--- src/rtl/dbus_pkg.sv ---
// Shared types and constants for the CPU data-bus bridge.
// Optional display register (macro DBUS_SEG_EN) lives at SEG_ADDR.
package dbus_pkg;

    localparam int unsigned DATA_W = 32;
    localparam int unsigned BE_W   = 4;

    localparam logic [1:0] SZ_WORD = 2'b00;
    localparam logic [1:0] SZ_HALF = 2'b01;
    localparam logic [1:0] SZ_BYTE = 2'b10;

    localparam logic [31:0] SEG_ADDR = 32'h1003_0000;

    typedef enum logic [1:0] {IDLE, REQ, RESP} state_t;

    // Attributes of the in-flight access needed to shape the load result.
    typedef struct packed {
        logic [1:0] size;
        logic       sign;
        logic [1:0] lane;
    } xfer_t;

endpackage

--- src/rtl/dbus_if.sv ---
// CPU-side and slave-side bus bundles of the data-bus bridge.
interface dbus_cpu_if #(
    parameter int unsigned ADDR_W = 32
);
    logic              cpu_rd;
    logic              cpu_wr;
    logic [1:0]        cpu_size;
    logic              cpu_sign;
    logic [ADDR_W-1:0] cpu_addr;
    logic [31:0]       cpu_wdata;
    logic [31:0]       cpu_rdata;
    logic              cpu_ready;
    logic              cpu_err;

    modport master (output cpu_rd, cpu_wr, cpu_size, cpu_sign, cpu_addr, cpu_wdata,
                    input  cpu_rdata, cpu_ready, cpu_err);
    modport slave  (input  cpu_rd, cpu_wr, cpu_size, cpu_sign, cpu_addr, cpu_wdata,
                    output cpu_rdata, cpu_ready, cpu_err);
endinterface

interface dbus_slv_if #(
    parameter int unsigned N_SLV     = 2,
    parameter int unsigned REGION_AW = 16
);
    logic [N_SLV-1:0]    slv_req;
    logic                slv_we;
    logic [REGION_AW-1:0] slv_addr;
    logic [31:0]         slv_wdata;
    logic [3:0]          slv_be;
    logic [N_SLV*32-1:0] slv_rdata;
    logic [N_SLV-1:0]    slv_ack;

    modport master (output slv_req, slv_we, slv_addr, slv_wdata, slv_be,
                    input  slv_rdata, slv_ack);
    modport slave  (input  slv_req, slv_we, slv_addr, slv_wdata, slv_be,
                    output slv_rdata, slv_ack);
endinterface

--- src/rtl/dbus_lane.sv ---
// Little-endian byte-lane logic: store steering/byte enables and load extraction/extension.
module dbus_lane
    import dbus_pkg::*;
(
    input  logic [1:0]  i_st_size,
    input  logic [1:0]  i_st_lane,
    input  logic [31:0] i_wdata,
    input  logic [1:0]  i_ld_size,
    input  logic        i_ld_sign,
    input  logic [1:0]  i_ld_lane,
    input  logic [31:0] i_rword,
    output logic [31:0] o_wdata_c,
    output logic [3:0]  o_be_c,
    output logic [31:0] o_rdata_c
);
    logic [31:0] w_shifted;

    always_comb begin
        o_be_c    = 4'h0;
        o_wdata_c = 32'h0;
        case (i_st_size)
            SZ_WORD: begin
                o_be_c    = 4'hF;
                o_wdata_c = i_wdata;
            end
            SZ_HALF: begin
                o_be_c    = 4'b0011 << {i_st_lane[1], 1'b0};
                o_wdata_c = {16'h0, i_wdata[15:0]} << {i_st_lane[1], 4'b0000};
            end
            default: begin
                o_be_c    = 4'b0001 << i_st_lane;
                o_wdata_c = {24'h0, i_wdata[7:0]} << {i_st_lane, 3'b000};
            end
        endcase
    end

    assign w_shifted = i_rword >> {i_ld_lane, 3'b000};

    always_comb begin
        o_rdata_c = i_rword;
        case (i_ld_size)
            SZ_HALF: o_rdata_c = {{16{i_ld_sign & w_shifted[15]}}, w_shifted[15:0]};
            SZ_BYTE: o_rdata_c = {{24{i_ld_sign & w_shifted[7]}}, w_shifted[7:0]};
            default: o_rdata_c = i_rword;
        endcase
    end

endmodule

--- src/rtl/dbus_bridge.sv ---
// Load/store bridge from the CPU data port to N_SLV memory-mapped slaves with wait states and timeout.
// Define DBUS_SEG_EN to add the word-only display register at SEG_ADDR and the seg_val output.
module dbus_bridge
    import dbus_pkg::*;
#(
    parameter int unsigned             N_SLV       = 2,
    parameter int unsigned             ADDR_W      = 32,
    parameter int unsigned             REGION_AW   = 16,
    parameter logic [N_SLV*ADDR_W-1:0] REGION_BASE = {32'h1002_0000, 32'h1001_0000},
    parameter int unsigned             TIMEOUT     = 15
) (
    input logic        clk,
    input logic        rst,
    dbus_cpu_if.slave  cpu,
    dbus_slv_if.master slv
`ifdef DBUS_SEG_EN
    ,
    output logic [31:0] seg_val
`endif
);
    localparam int unsigned UP_W  = ADDR_W - REGION_AW;
    localparam int unsigned CNT_W = $clog2(TIMEOUT + 1);

    state_t               r_state, w_state_nxt;
    logic [N_SLV-1:0]     r_req, w_req_nxt;
    logic                 r_we, w_we_nxt;
    logic [REGION_AW-1:0] r_addr, w_addr_nxt;
    logic [31:0]          r_wdata, w_wdata_nxt;
    logic [3:0]           r_be, w_be_nxt;
    logic                 r_ready, w_ready_nxt;
    logic                 r_err, w_err_nxt;
    logic [31:0]          r_rdata, w_rdata_nxt;
    logic [CNT_W-1:0]     r_cnt, w_cnt_nxt;
    xfer_t                r_xfer, w_xfer_nxt;
`ifdef DBUS_SEG_EN
    logic [31:0]          r_seg, w_seg_nxt;
    logic                 w_seg_hit;
`endif

    logic             w_hit, w_bad, w_ack;
    logic [N_SLV-1:0] w_sel;
    logic [31:0]      w_rword, w_st_wdata, w_ld_data;
    logic [3:0]       w_st_be;

    // Region decode; iterating downwards lets the lowest index win on overlap.
    always_comb begin
        w_hit = 1'b0;
        w_sel = '0;
        for (int i = N_SLV - 1; i >= 0; i--) begin
            if (cpu.cpu_addr[ADDR_W-1:REGION_AW] == REGION_BASE[i*ADDR_W+REGION_AW +: UP_W]) begin
                w_hit = 1'b1;
                w_sel = N_SLV'(1) << i;
            end
        end
    end

    assign w_bad = (cpu.cpu_size == SZ_HALF && cpu.cpu_addr[0])
                 || (cpu.cpu_size == SZ_WORD && cpu.cpu_addr[1:0] != 2'b00)
                 || (cpu.cpu_size == 2'b11)
                 || (cpu.cpu_rd && cpu.cpu_wr);

`ifdef DBUS_SEG_EN
    assign w_seg_hit = (cpu.cpu_addr == ADDR_W'(SEG_ADDR));
`endif

    // Read data and ack of the selected slave only.
    always_comb begin
        w_rword = 32'h0;
        w_ack   = 1'b0;
        for (int i = 0; i < N_SLV; i++) begin
            if (r_req[i]) begin
                w_rword = slv.slv_rdata[i*32 +: 32];
                w_ack   = slv.slv_ack[i];
            end
        end
    end

    dbus_lane u_lane (
        .i_st_size (cpu.cpu_size),
        .i_st_lane (cpu.cpu_addr[1:0]),
        .i_wdata   (cpu.cpu_wdata),
        .i_ld_size (r_xfer.size),
        .i_ld_sign (r_xfer.sign),
        .i_ld_lane (r_xfer.lane),
        .i_rword   (w_rword),
        .o_wdata_c (w_st_wdata),
        .o_be_c    (w_st_be),
        .o_rdata_c (w_ld_data)
    );

    always_comb begin
        w_state_nxt = r_state;
        w_req_nxt   = r_req;
        w_we_nxt    = r_we;
        w_addr_nxt  = r_addr;
        w_wdata_nxt = r_wdata;
        w_be_nxt    = r_be;
        w_ready_nxt = 1'b0;
        w_err_nxt   = 1'b0;
        w_rdata_nxt = r_rdata;
        w_cnt_nxt   = r_cnt;
        w_xfer_nxt  = r_xfer;
`ifdef DBUS_SEG_EN
        w_seg_nxt   = r_seg;
`endif
        case (r_state)
            IDLE: begin
                if (cpu.cpu_rd || cpu.cpu_wr) begin
                    w_xfer_nxt.size = cpu.cpu_size;
                    w_xfer_nxt.sign = cpu.cpu_sign;
                    w_xfer_nxt.lane = cpu.cpu_addr[1:0];
`ifdef DBUS_SEG_EN
                    if (w_seg_hit) begin
                        w_state_nxt = RESP;
                        w_ready_nxt = 1'b1;
                        w_rdata_nxt = 32'h0;
                        if (cpu.cpu_size != SZ_WORD || (cpu.cpu_rd && cpu.cpu_wr)) begin
                            w_err_nxt = 1'b1;
                        end else if (cpu.cpu_wr) begin
                            w_seg_nxt = cpu.cpu_wdata;
                        end else begin
                            w_rdata_nxt = r_seg;
                        end
                    end else
`endif
                    if (!w_hit || w_bad) begin
                        w_state_nxt = RESP;
                        w_ready_nxt = 1'b1;
                        w_err_nxt   = 1'b1;
                        w_rdata_nxt = 32'h0;
                    end else begin
                        w_state_nxt = REQ;
                        w_req_nxt   = w_sel;
                        w_we_nxt    = cpu.cpu_wr;
                        w_addr_nxt  = {cpu.cpu_addr[REGION_AW-1:2], 2'b00};
                        w_be_nxt    = w_st_be;
                        w_wdata_nxt = w_st_wdata;
                        w_cnt_nxt   = '0;
                    end
                end
            end
            REQ: begin
                if (w_ack) begin
                    w_state_nxt = RESP;
                    w_req_nxt   = '0;
                    w_ready_nxt = 1'b1;
                    w_rdata_nxt = r_we ? 32'h0 : w_ld_data;
                end else if (r_cnt == CNT_W'(TIMEOUT)) begin
                    w_state_nxt = RESP;
                    w_req_nxt   = '0;
                    w_ready_nxt = 1'b1;
                    w_err_nxt   = 1'b1;
                    w_rdata_nxt = 32'h0;
                end else begin
                    w_cnt_nxt = r_cnt + CNT_W'(1);
                end
            end
            default: w_state_nxt = IDLE;
        endcase
    end

    always_ff @(posedge clk or posedge rst) begin
        if (rst) begin
            r_state <= IDLE;
            r_req   <= '0;
            r_we    <= 1'b0;
            r_addr  <= '0;
            r_wdata <= 32'h0;
            r_be    <= 4'h0;
            r_ready <= 1'b0;
            r_err   <= 1'b0;
            r_rdata <= 32'h0;
            r_cnt   <= '0;
            r_xfer  <= '0;
`ifdef DBUS_SEG_EN
            r_seg   <= 32'h0;
`endif
        end else begin
            r_state <= w_state_nxt;
            r_req   <= w_req_nxt;
            r_we    <= w_we_nxt;
            r_addr  <= w_addr_nxt;
            r_wdata <= w_wdata_nxt;
            r_be    <= w_be_nxt;
            r_ready <= w_ready_nxt;
            r_err   <= w_err_nxt;
            r_rdata <= w_rdata_nxt;
            r_cnt   <= w_cnt_nxt;
            r_xfer  <= w_xfer_nxt;
`ifdef DBUS_SEG_EN
            r_seg   <= w_seg_nxt;
`endif
        end
    end

    assign cpu.cpu_rdata = r_rdata;
    assign cpu.cpu_ready = r_ready;
    assign cpu.cpu_err   = r_err;
    assign slv.slv_req   = r_req;
    assign slv.slv_we    = r_we;
    assign slv.slv_addr  = r_addr;
    assign slv.slv_wdata = r_wdata;
    assign slv.slv_be    = r_be;
`ifdef DBUS_SEG_EN
    assign seg_val       = r_seg;
`endif

endmodule

--- src/flat_wrapper.sv ---
// flat-port wrapper written by rule: the top's interface ports become plain ports
module dbus_bridge_flat import dbus_pkg::*;
#(
    parameter int unsigned             N_SLV       = 2,
    parameter int unsigned             ADDR_W      = 32,
    parameter int unsigned             REGION_AW   = 16,
    parameter logic [N_SLV*ADDR_W-1:0] REGION_BASE = {32'h1002_0000, 32'h1001_0000},
    parameter int unsigned             TIMEOUT     = 15
)
  (clk, rst, cpu_cpu_rd, cpu_cpu_wr, cpu_cpu_size, cpu_cpu_sign, cpu_cpu_addr, cpu_cpu_wdata, cpu_cpu_rdata, cpu_cpu_ready, cpu_cpu_err, slv_slv_req, slv_slv_we, slv_slv_addr, slv_slv_wdata, slv_slv_be, slv_slv_rdata, slv_slv_ack);
  dbus_cpu_if #(.ADDR_W(ADDR_W)) cpu_i ();
  dbus_slv_if #(.N_SLV(N_SLV), .REGION_AW(REGION_AW)) slv_i ();
  input logic clk;
  input logic rst;
  input wire logic [$bits(cpu_i.cpu_rd)-1:0] cpu_cpu_rd;
  input wire logic [$bits(cpu_i.cpu_wr)-1:0] cpu_cpu_wr;
  input wire logic [$bits(cpu_i.cpu_size)-1:0] cpu_cpu_size;
  input wire logic [$bits(cpu_i.cpu_sign)-1:0] cpu_cpu_sign;
  input wire logic [$bits(cpu_i.cpu_addr)-1:0] cpu_cpu_addr;
  input wire logic [$bits(cpu_i.cpu_wdata)-1:0] cpu_cpu_wdata;
  output wire logic [$bits(cpu_i.cpu_rdata)-1:0] cpu_cpu_rdata;
  output wire logic [$bits(cpu_i.cpu_ready)-1:0] cpu_cpu_ready;
  output wire logic [$bits(cpu_i.cpu_err)-1:0] cpu_cpu_err;
  output wire logic [$bits(slv_i.slv_req)-1:0] slv_slv_req;
  output wire logic [$bits(slv_i.slv_we)-1:0] slv_slv_we;
  output wire logic [$bits(slv_i.slv_addr)-1:0] slv_slv_addr;
  output wire logic [$bits(slv_i.slv_wdata)-1:0] slv_slv_wdata;
  output wire logic [$bits(slv_i.slv_be)-1:0] slv_slv_be;
  input wire logic [$bits(slv_i.slv_rdata)-1:0] slv_slv_rdata;
  input wire logic [$bits(slv_i.slv_ack)-1:0] slv_slv_ack;
  assign cpu_i.cpu_rd = cpu_cpu_rd;
  assign cpu_i.cpu_wr = cpu_cpu_wr;
  assign cpu_i.cpu_size = cpu_cpu_size;
  assign cpu_i.cpu_sign = cpu_cpu_sign;
  assign cpu_i.cpu_addr = cpu_cpu_addr;
  assign cpu_i.cpu_wdata = cpu_cpu_wdata;
  assign cpu_cpu_rdata = cpu_i.cpu_rdata;
  assign cpu_cpu_ready = cpu_i.cpu_ready;
  assign cpu_cpu_err = cpu_i.cpu_err;
  assign slv_slv_req = slv_i.slv_req;
  assign slv_slv_we = slv_i.slv_we;
  assign slv_slv_addr = slv_i.slv_addr;
  assign slv_slv_wdata = slv_i.slv_wdata;
  assign slv_slv_be = slv_i.slv_be;
  assign slv_i.slv_rdata = slv_slv_rdata;
  assign slv_i.slv_ack = slv_slv_ack;
  dbus_bridge #(.N_SLV(N_SLV), .ADDR_W(ADDR_W), .REGION_AW(REGION_AW), .REGION_BASE(REGION_BASE), .TIMEOUT(TIMEOUT)) u_core (.clk(clk), .rst(rst), .cpu(cpu_i), .slv(slv_i));
endmodule
--- config.mk ---
export PLATFORM = ihp-sg13g2
export DESIGN_NAME = dbus_bridge_flat
export DESIGN_NICKNAME = d
export VERILOG_FILES = /design/src/rtl/dbus_pkg.sv /design/src/rtl/dbus_if.sv /design/src/rtl/dbus_lane.sv /design/src/rtl/dbus_bridge.sv /design/src/flat_wrapper.sv
export SDC_FILE = /design/constraint.sdc
export NUM_CORES = 1
export LEC_CHECK = 0
export BUFFER_PORTS_ARGS = -buffer_cell sg13g2_buf_2
export CORE_MARGIN = 20
export CORE_UTILIZATION = 56
export CTS_CLUSTER_SIZE = 5
export DETAILED_ROUTE_END_ITERATION = 10
export PLACE_DENSITY_LB_ADDON = 0.08
export SLEW_MARGIN = 25
export SYNTH_ARGS = -nofsm -noshare
export SYNTH_HDL_FRONTEND = slang
export SYNTH_HIERARCHICAL = 1
export SYNTH_SLANG_ARGS = --single-unit
--- constraint.sdc ---
create_clock -name clk -period 3.2 [get_ports clk]
set_clock_uncertainty 0.05 [all_clocks]
set_input_delay 0.16 -clock clk [delete_from_list [all_inputs] [get_ports clk]]
set_output_delay 0.16 -clock clk [all_outputs]
set_load 0.01 [all_outputs]
==> run_results.csv, run 1 <==
group,metric,value,unit
outcome,status,"finished with violations",
outcome,violations,"fanout limit",
clock_tree,root_buffer,"buf_4",
clock_tree,numClockSinks,98,
critical_path,end_kind,"flip-flop",
critical_path,cp_max_fo,8,
clock_tree,clk_latency,330,ps
grt,antenna_found_initial,0,
critical_path,arrival,2000,ps
placement,place_ws,1280,ps
critical_path,r2r_slack,1350,ps
grt,groute.usage.overall,11.4,%
hold_path,min_from,"cpu_cpu_addr[0]",
logic_synthesis,yosys.area.top_type,"dfrbpq_1",
layout,area_growth,25.8,%
timing,timing.final.crit_share,57.8,%
routing,first_pass_iters,5,
floorplanning,rows,35,
routing,wl,26700,microns
placement,dpl.hpwl,22200,microns
pwr,powerDensity,201,nW/um^2
clock_tree,cts_max_level,4,
placement,gp_congestion,0.582,
floorplanning,die_h,177,microns
layout,fin_util,73.1,%
critical_path,critPathMaxStageDelay,190,ps
critical_path,r2r-start,"u_core/slv.slv_req[0]",
routing,wl_per_cell,27.6,microns
timing,worstMarginPinSlew,366,ps
logic_synthesis,yosys-top-cells-area,"dfrbpq_1, mux2_1, nand2_1, o21ai_1, a22oi_1",
logic_synthesis,seq_area_frac_synth,45.7,%
hold_path,hold_end,"u_core/r_xfer[0]",
critical_path,start_kind,"flip-flop",
critical_path,cpMostUsedCell,"buf_1",
floorplanning,n_tap_cell,0,
clock_tree,clk_pin_slew,40,ps
routing,drc,0,
pwr,clkPwrFrac,26.5,%
critical_path,path_class,"reg2reg",
timing,setup_viol,0,
pwr,total_power,2.66,mW
layout,drive_gt1_share,25.7,%
clock_tree,cts_buffers,17,
clock_tree,cts_setup_buffers,0,
timing,setup_tns,0,ps
critical_path,cp.required,3350,ps
timing,fmax,0.541,GHz
placement,placedInstanceArea,12500,sq um
job,drv_cap,0,
grt,grt_pass1_wl,40300,microns
layout,final_design_area_no_fill,13200,sq um
critical_path,critPathSlowestCell,"dfrbpq_1",
logic_synthesis,synth_seq_cells,98,
clock_tree,tritoncts,"built",
routing,ant_nets,0,
floorplanning,core_area,18100,sq um
logic_synthesis,synthesis.instances,667,
critical_path,r2r-end,"u_core/cpu.cpu_rdata[9]",
placement,port_buffers,223,
timing,drv_fanout,1,
pwr,vdd.ir_drop.worst,2.34,mV
pwr,pwr-share-seq,63.1,%
layout,fill_cells,861,
timing,slew_viol_final,0,
timing,rsz0062_at_grt,"false",
logic_synthesis,netlist_area,10500,sq um
layout,final_cells,968,
grt,grt_pass1_vias,5680,
pwr,p_int,2.17,mW
hold_path,hold_path.class,"in2reg",
timing,setup_slack,1350,ps
routing,drt_iter0_markers,372,
routing,viasPerCell,5.84,
critical_path,worstPathCellList,"buf_1 > buf_1 > buf_1 > buf_1 > nand2_1 > o21ai_1 > inv_1 > o21ai_1 > nand2_1 > a221oi_1 > nand2_1 > o21ai_1",
placement,dp_cells,919,
pwr,switching_power,489,uW
grt,overflow,0,
timing,hold_slack,16.3,ps
logic_synthesis,netlist-cell-type-count,37,
logic_synthesis,synth.avg_cell_area,15.8,sq um
logic_synthesis,ys_warn_count,5,
floorplanning,initial_core_util,58.1,%
timing,fin_crit,1850,ps
critical_path,worstRegToRegCells,12,
timing,finalHoldViolCount,0,
layout,nets,1093,
grt,grt_max_degree,17,
layout,antenna_cells,0,
floorplanning,io_pins,226,
routing,vias,5649,
hold_path,hold_path_depth,2,
pwr,leakagePower,389,nW
pwr,pwr-share-comb,10.4,%
timing,maxSlewHeadroom,85.4,%
floorplanning,fp.dieW,177,microns
logic_synthesis,synth_top_cell_area_share,45.7,%
floorplanning,dieArea,31300,sq um
logic_synthesis,synth_top_flop_cell,"dfrbpq_1",
pwr,switching_share,18.4,%
clock_tree,clk_path_buf_depth,2,
placed cells by master, fill, tap and decap left out, types with 2 or more instances in the layout:
cell,n
a22oi_1,37
a221oi_1,11
nor2b_1,7
a21oi_1,4
nand2b_1,3
nand2_1,142
nand4_1,7
and2_1,18
nand3_1,9
nor4_1,4
buf_2,223
inv_1,81
mux2_1,61
buf_8,16
tielo,2
dfrbpq_1,98
and3_1,2
a21o_1,21
xor2_1,3
o21ai_1,94
buf_1,70
dlygate4sd3_1,18
nor2_1,21
nor4_2,3
worst max path at each step:
stage	from	end	slack, ps
after global routing	u_core/slv.slv_req[0]	u_core/cpu.cpu_rdata[8]	1170
after global placement	cpu_cpu_addr[25]	u_core/slv.slv_addr[2]	1340
final	u_core/slv.slv_req[0]	u_core/cpu.cpu_rdata[9]	1350
after floorplan	rst	u_core/cpu.cpu_err	1090
after detailed placement	cpu_cpu_addr[25]	u_core/slv.slv_wdata[4]	1280
after CTS	u_core/slv.slv_req[0]	u_core/cpu.cpu_rdata[9]	1360
layout make-up:
cell class	instances	area [sq um]	area share [%]
Sequential cell	98	4800	36.3
Inverter	68	372	2.81
Timing Repair Buffer	311	2830	21.4
Tie cell	2	14.5	0.110
Clock inverter	14	76.2	0.576
Clock buffer	17	392	2.96
Multi-Input combinational cell	458	4740	35.9
state kept, by name, summed over array words and instances (netlist names):
name                  flops
u_core/slv.slv_we         1
u_core/slv.slv_addr      14
u_core/cpu.cpu_ready      1
u_core/slv.slv_req        2
u_core/r_state            2
u_core/slv.slv_be         4
u_core/slv.slv_wdata     32
u_core/cpu.cpu_rdata     32
u_core/r_cnt              4
u_core/r_xfer             5
u_core/cpu.cpu_err        1
repair_timing:
| action | in CTS | in global routing |
|---|---|---|
| hold buffers | 18 | 0 |
| endpoints found under the hold margin | 17 | 0 |
| gates resized for setup | 0 | 0 |
routing by layer:
layer   up-vias  track usage (%)  wire (microns)
Metal1     2923                -               -
Metal2     2525             32.1           15400
Metal3      199             15.4           10300
Metal4        2           0.0874            1000
Metal5        -                0              19
power by group through the flow:
stage          Combinational [mW]  Clock (mW)  Sequential [mW]
3_5_place_dp                0.259           0             1.70
2_1_floorplan               0.159           0             1.70
5_1_grt                     0.302       0.756             1.68
3_3_place_gp                0.252           0             1.70
6_report                    0.276       0.705             1.68
4_1_cts                     0.272       0.712             1.68
Yosys cell counts (all sizes together), types with 2 or more instances:
cell	count
a21o	21
a21oi	5
a221oi	11
a22oi	37
and2	18
and3	2
buf	42
dfrbpq	98
inv	68
mux2	62
nand2	142
nand2b	3
nand3	9
nand4	7
nor2	22
nor2b	8
nor4	7
o21ai	94
or2	2
xor2	3
logic make-up after synthesis:
group           count (synthesis)  synth area share (%)
buf+inv                       110                  9.12
mux                            62                  10.7
flops                          98                  45.7
compound gates                168                  16.5
xor+xnor                        4                 0.552
other cells                     1                0.0691
simple gates                  224                  17.4
worst max-delay path: cells and delay by family, from the launching register on:
kind,cells,cell delay (ps)
buffers and inverters,5,780
AOI/OAI and AO/OA,4,460
and+or+nand+nor,3,240
DFF,1,190
Note: power is estimated with default switching activity, not from simulation.
==> inputs of run 2 (changes only) <==
- CORE_UTILIZATION: 56 -> 47
- clock period: 3.2 -> 1.6 ns (I/O delays scaled with it)
==> run_results.csv, run 2 (synthesis results as in run 1) <==
group,metric,value,unit
routing,ant_nets,0,
clock_tree,numClockSinks,98,
clock_tree,root_buffer,"buf_8",
grt,grt_pass1_vias,5970,
timing,drv_fanout,1,
floorplanning,fp.dieW,190,microns
grt,antenna_found_initial,0,
timing,setup_tns,0,ps
hold_path,hold_path.class,"in2reg",
layout,final_common_cell,"buf_2",
timing,hold_slack,24.8,ps
critical_path,worstPathCellList,"dlygate4sd3_1 > buf_2 > nand2b_1 > a22oi_1 > nor4_2 > and2_1 > buf_8 > buf_1 > mux2_1",
placement,port_buffers,223,
hold_path,hold_path_depth,4,
placement,place_ws,68.4,ps
grt,grt_max_degree,17,
critical_path,r2r_slack,90,ps
timing,setup_viol,0,
pwr,vdd.ir_drop.worst,7.91,mV
floorplanning,dieArea,35900,sq um
routing,drc,0,
job,drv_cap,0,
timing,worstMarginPinSlew,337,ps
layout,antenna_cells,0,
timing,fin_crit,1510,ps
routing,first_pass_iters,4,
floorplanning,n_tap_cell,0,
timing,setup_slack,92.3,ps
clock_tree,clk_latency,290,ps
hold_path,hold_end,"u_core/slv.slv_wdata[20]",
outcome,status,"finished with violations",
layout,nets,1134,
timing,maxSlewHeadroom,86.6,%
critical_path,r2r-start,"u_core/slv.slv_req[0]",
grt,groute.usage.overall,10.3,%
pwr,powerDensity,440,nW/um^2
critical_path,path_class,"in2reg",
timing,slew_viol_final,0,
critical_path,arrival,1630,ps
routing,drt_iter0_markers,300,
pwr,leakagePower,555,nW
timing,timing.final.crit_share,94.2,%
floorplanning,initial_core_util,49.0,%
placement,dpl.hpwl,23200,microns
floorplanning,io_pins,226,
routing,vias,5799,
floorplanning,die_h,190,microns
critical_path,cp.required,1720,ps
critical_path,r2r-end,"u_core/cpu.cpu_rdata[2]",
critical_path,cp_max_fo,7,
layout,final_design_area_no_fill,14100,sq um
routing,wl_per_cell,27.8,microns
grt,grt_pass1_wl,42300,microns
layout,area_growth,34.6,%
floorplanning,rows,38,
critical_path,end_kind,"flip-flop",
critical_path,worstRegToRegCells,10,
critical_path,critPathSlowestCell,"dlygate4sd3_1",
clock_tree,tritoncts,"built",
outcome,violations,"fanout limit",
layout,layout_common_cells,"buf_2, nand2_1, dfrbpq_1, o21ai_1, inv_1",
routing,wl,28100,microns
hold_path,min_from,"cpu_cpu_wdata[20]",
clock_tree,clk_pin_slew,30,ps
critical_path,cp_top_family,"buffers and inverters",
layout,drive_gt1_share,27.2,%
critical_path,start_kind,"input pin",
timing,finalHoldViolCount,0,
placement,gp_congestion,0.577,
routing,viasPerCell,5.75,
placement,dp_cells,943,
placement,placedInstanceArea,12700,sq um
clock_tree,cts_max_level,4,
floorplanning,core_area,21400,sq um
critical_path,cp_num_buf_inv,4,
critical_path,cp-startpoint,"cpu_cpu_size[0]",
clock_tree,clk_path_buf_depth,2,
critical_path,critPathMaxStageDelay,350,ps
layout,final_cells,1009,
grt,overflow,0,
timing,fmax,0.663,GHz
clock_tree,cts_buffers,17,
-- run 2: changes by cell type in the layout (fill, tap and decap cells not counted), moves of 2 or more --
| cell | delta |
|---|---|
| buf_4 | +2 |
| buf_2 | +15 |
| buf_16 | +16 |
| dlygate4sd3_1 | +15 |
| buf_8 | -11 |
| buf_1 | +4 |
-- run 2: how the worst max path moves through the flow --
stage | endpoint | slack [ps] | cells after the start
floorplan | u_core/cpu.cpu_rdata[16] | 80 | 11
global placement | u_core/slv.slv_addr[10] | 100 | 8
detailed placement | u_core/slv.slv_addr[11] | 70 | 8
CTS | u_core/cpu.cpu_rdata[12] | 70 | 10
global route | u_core/cpu.cpu_rdata[10] | -7 | 11
finish | u_core/slv.slv_addr[13] | 90 | 9
-- run 2: what timing repair did --
action                                 in CTS  in global routing
setup endpoints to repair                   0                 25
setup buffers                               0                  2
hold buffers                               33                  0
resized for setup                           0                  7
endpoints found under the hold margin      32                  0
-- run 2: metal layers --
metal	routed length [microns]	global-route usage [%]
Metal3	10800	14.3
Metal5	0	0
Metal2	16300	28.5
Metal4	1010	0.248
-- run 2: final cells by class --
type	instances	area [sq um]
fill	1095	7300
clock inverter	14	76.2
timing repair buffer	352	3370
sequential	98	4800
multi-input combinational	458	4760
inverter	68	374
clock buffer	17	749
tie	2	14.5
-- run 2: power by group --
part           internal, mW  switching, mW
combinational         0.268          0.333
sequential             3.34         0.0248
clock                  1.52          0.745
-- run 2: metrics by stage --
stage	total power [mW]	utilization (%)
CTS	6.25	65.8
finish	6.23	66.0
floorplan	3.70	-
detailed placement	3.93	59.4
global route	6.39	66.0
global placement	3.92	59.4
-- run 2: worst reg2reg max path: cells and delay by family, from the launching register on --
family,cells,stage delay (ps)
buffers and inverters,3,390
AOI/OAI and AO/OA,4,430
DFF,1,230
and+or+nand+nor,3,290
==> inputs of run 3 (changes only) <==
- CELL_PAD_IN_SITES_DETAIL_PLACEMENT: unset -> 0
- CELL_PAD_IN_SITES_GLOBAL_PLACEMENT: unset -> 1
- CORE_UTILIZATION: 47 -> 36
==> run_results.csv, run 3 (synthesis results as in run 1) <==
group,metric,value,unit
clock_tree,clk_path_buf_depth,2,
routing,wl_per_cell,28.4,microns
layout,nets,1160,
timing,worstMarginPinSlew,350,ps
critical_path,r2r_slack,110,ps
critical_path,r2r-start,"u_core/slv.slv_req[1]",
hold_path,hold_end,"u_core/slv.slv_wdata[14]",
job,drv_cap,0,
hold_path,hold_path_depth,4,
layout,drive_gt1_share,26.3,%
layout,fill_cells,1691,
routing,wl_metal3,12500,microns
critical_path,path_class,"in2reg",
layout,final_cells,1035,
hold_path,min_from,"cpu_cpu_wdata[14]",
placement,dpl.hpwl,24600,microns
floorplanning,initial_core_util,37.1,%
critical_path,cp.required,1730,ps
clock_tree,tritoncts,"built",
critical_path,r2r-end,"u_core/cpu.cpu_rdata[10]",
pwr,powerDensity,433,nW/um^2
floorplanning,die_h,211,microns
grt,groute.usage.overall,8.72,%
routing,vias,5799,
layout,antenna_cells,0,
critical_path,end_kind,"flip-flop",
grt,overflow,0,
floorplanning,dieArea,44500,sq um
grt,antenna_found_initial,0,
timing,setup_tns,0,ps
timing,maxSlewHeadroom,86.0,%
clock_tree,cts_max_level,4,
floorplanning,core_area,28300,sq um
grt,grt_pass1_wl,44100,microns
routing,wl,29400,microns
layout,fin_util,50.8,%
routing,viasPerCell,5.60,
routing,metal2_length,16200,microns
routing,wl_metal4,790,microns
clock_tree,numClockSinks,98,
timing,fmax,0.667,GHz
layout,final_common_cell,"buf_2",
timing,slew_viol_final,0,
grt,grt_pass1_vias,6088,
routing,routed.top_layer,"Metal4",
critical_path,arrival,1630,ps
timing,fin_crit,1500,ps
floorplanning,n_tap_cell,0,
routing,ant_nets,0,
pwr,vdd.ir_drop.worst,8.98,mV
timing,finalHoldViolCount,0,
routing,drt_iter0_markers,247,
timing,timing.final.crit_share,93.7,%
clock_tree,clk_latency,290,ps
floorplanning,io_pins,226,
pwr,leakagePower,958,nW
timing,rsz0062_at_grt,"false",
grt,grt_max_degree,17,
clock_tree,root_buffer,"buf_8",
floorplanning,rows,44,
clock_tree,cts_buffers,17,
critical_path,start_kind,"input pin",
critical_path,cp_max_fo,7,
hold_path,hold_path.class,"in2reg",
routing,drc,0,
placement,port_buffers,223,
critical_path,worstRegToRegCells,11,
layout,layout_common_cells,"buf_2, nand2_1, buf_1, dfrbpq_1, o21ai_1",
outcome,status,"finished with violations",
placement,dp_cells,964,
routing,first_pass_iters,4,
clock_tree,clk_pin_slew,30,ps
timing,setup_viol,0,
outcome,violations,"fanout limit",
timing,drv_fanout,1,
floorplanning,fp.dieW,211,microns
layout,area_growth,37.1,%
placement,gp_congestion,0.588,
==> run 3: cell count changes in the layout (fill, tap and decap cells not counted), sizes merged <==
cell,before,now
buf,336,357
dlygate4sd3,33,38
==> run 3: layer usage <==
metal / global-route usage [%] / vias up
Metal1: - / 3064
Metal2: 22.7 / 2638
Metal3: 13.2 / 97
Metal4: 0.129 / 0
Metal5: 0 / -
==> run 3: cell type report <==
cell class / instances / area (sq um) / share of cell area (%)
tie: 2 / 14.5 / 0.101
multi-input combinational: 458 / 4740 / 32.9
inverter: 68 / 374 / 2.59
clock inverter: 14 / 76.2 / 0.529
clock buffer: 17 / 749 / 5.20
sequential: 98 / 4800 / 33.3
timing repair buffer: 378 / 3650 / 25.3
==> run 3: worst max path at each step <==
stage,from,to,slack (ps),depth (start not counted)
5_1_grt,u_core/slv.slv_req[1],u_core/cpu.cpu_rdata[10],2,11
3_3_place_gp,u_core/slv.slv_req[0],u_core/cpu.cpu_rdata[4],60,9
2_1_floorplan,u_core/slv.slv_req[1],u_core/cpu.cpu_rdata[16],80,11
6_report,cpu_cpu_size[0],u_core/slv.slv_we,100,8
4_1_cts,u_core/slv.slv_req[0],u_core/cpu.cpu_rdata[4],30,9
3_5_place_dp,u_core/slv.slv_req[0],u_core/cpu.cpu_rdata[4],30,9
==> run 3: critical path: stages <==
cell           delay (ps)
dlygate4sd3_1         350
buf_2                 120
nand2b_1               90
a22oi_1               130
nor4_1                250
a21oi_1               120
a21o_1                120
dlygate4sd3_1         370
==> run 3: repair_timing <==
item                                    in CTS  in global routing
setup buffers                                0                  2
gates resized for setup                      0                  5
endpoints found under the hold margin       36                  0
hold buffers                                38                  0
endpoints found under the setup margin       0                 28
==> run 3: power breakdown <==
| group | total [mW] | internal (mW) | switching [mW] |
|---|---|---|---|
| clock | 2.27 | 1.52 | 0.743 |
| combinational | 0.607 | 0.275 | 0.332 |
| sequential | 3.37 | 3.34 | 0.0312 |
| total | 6.24 | 5.13 | 1.11 |
==> run 3: through the flow <==
stage	total power [mW]	hold WS, ps	setup slack (ps)	instance area (sq um)
after floorplan	3.70	154	79.6	10500
after global placement	3.94	221	56.0	12900
after detailed placement	3.95	220	30.7	12900
after CTS	6.28	1.58	34.1	14400
after global routing	6.44	7.96	2.07	14400
final	6.24	19.9	101	14400
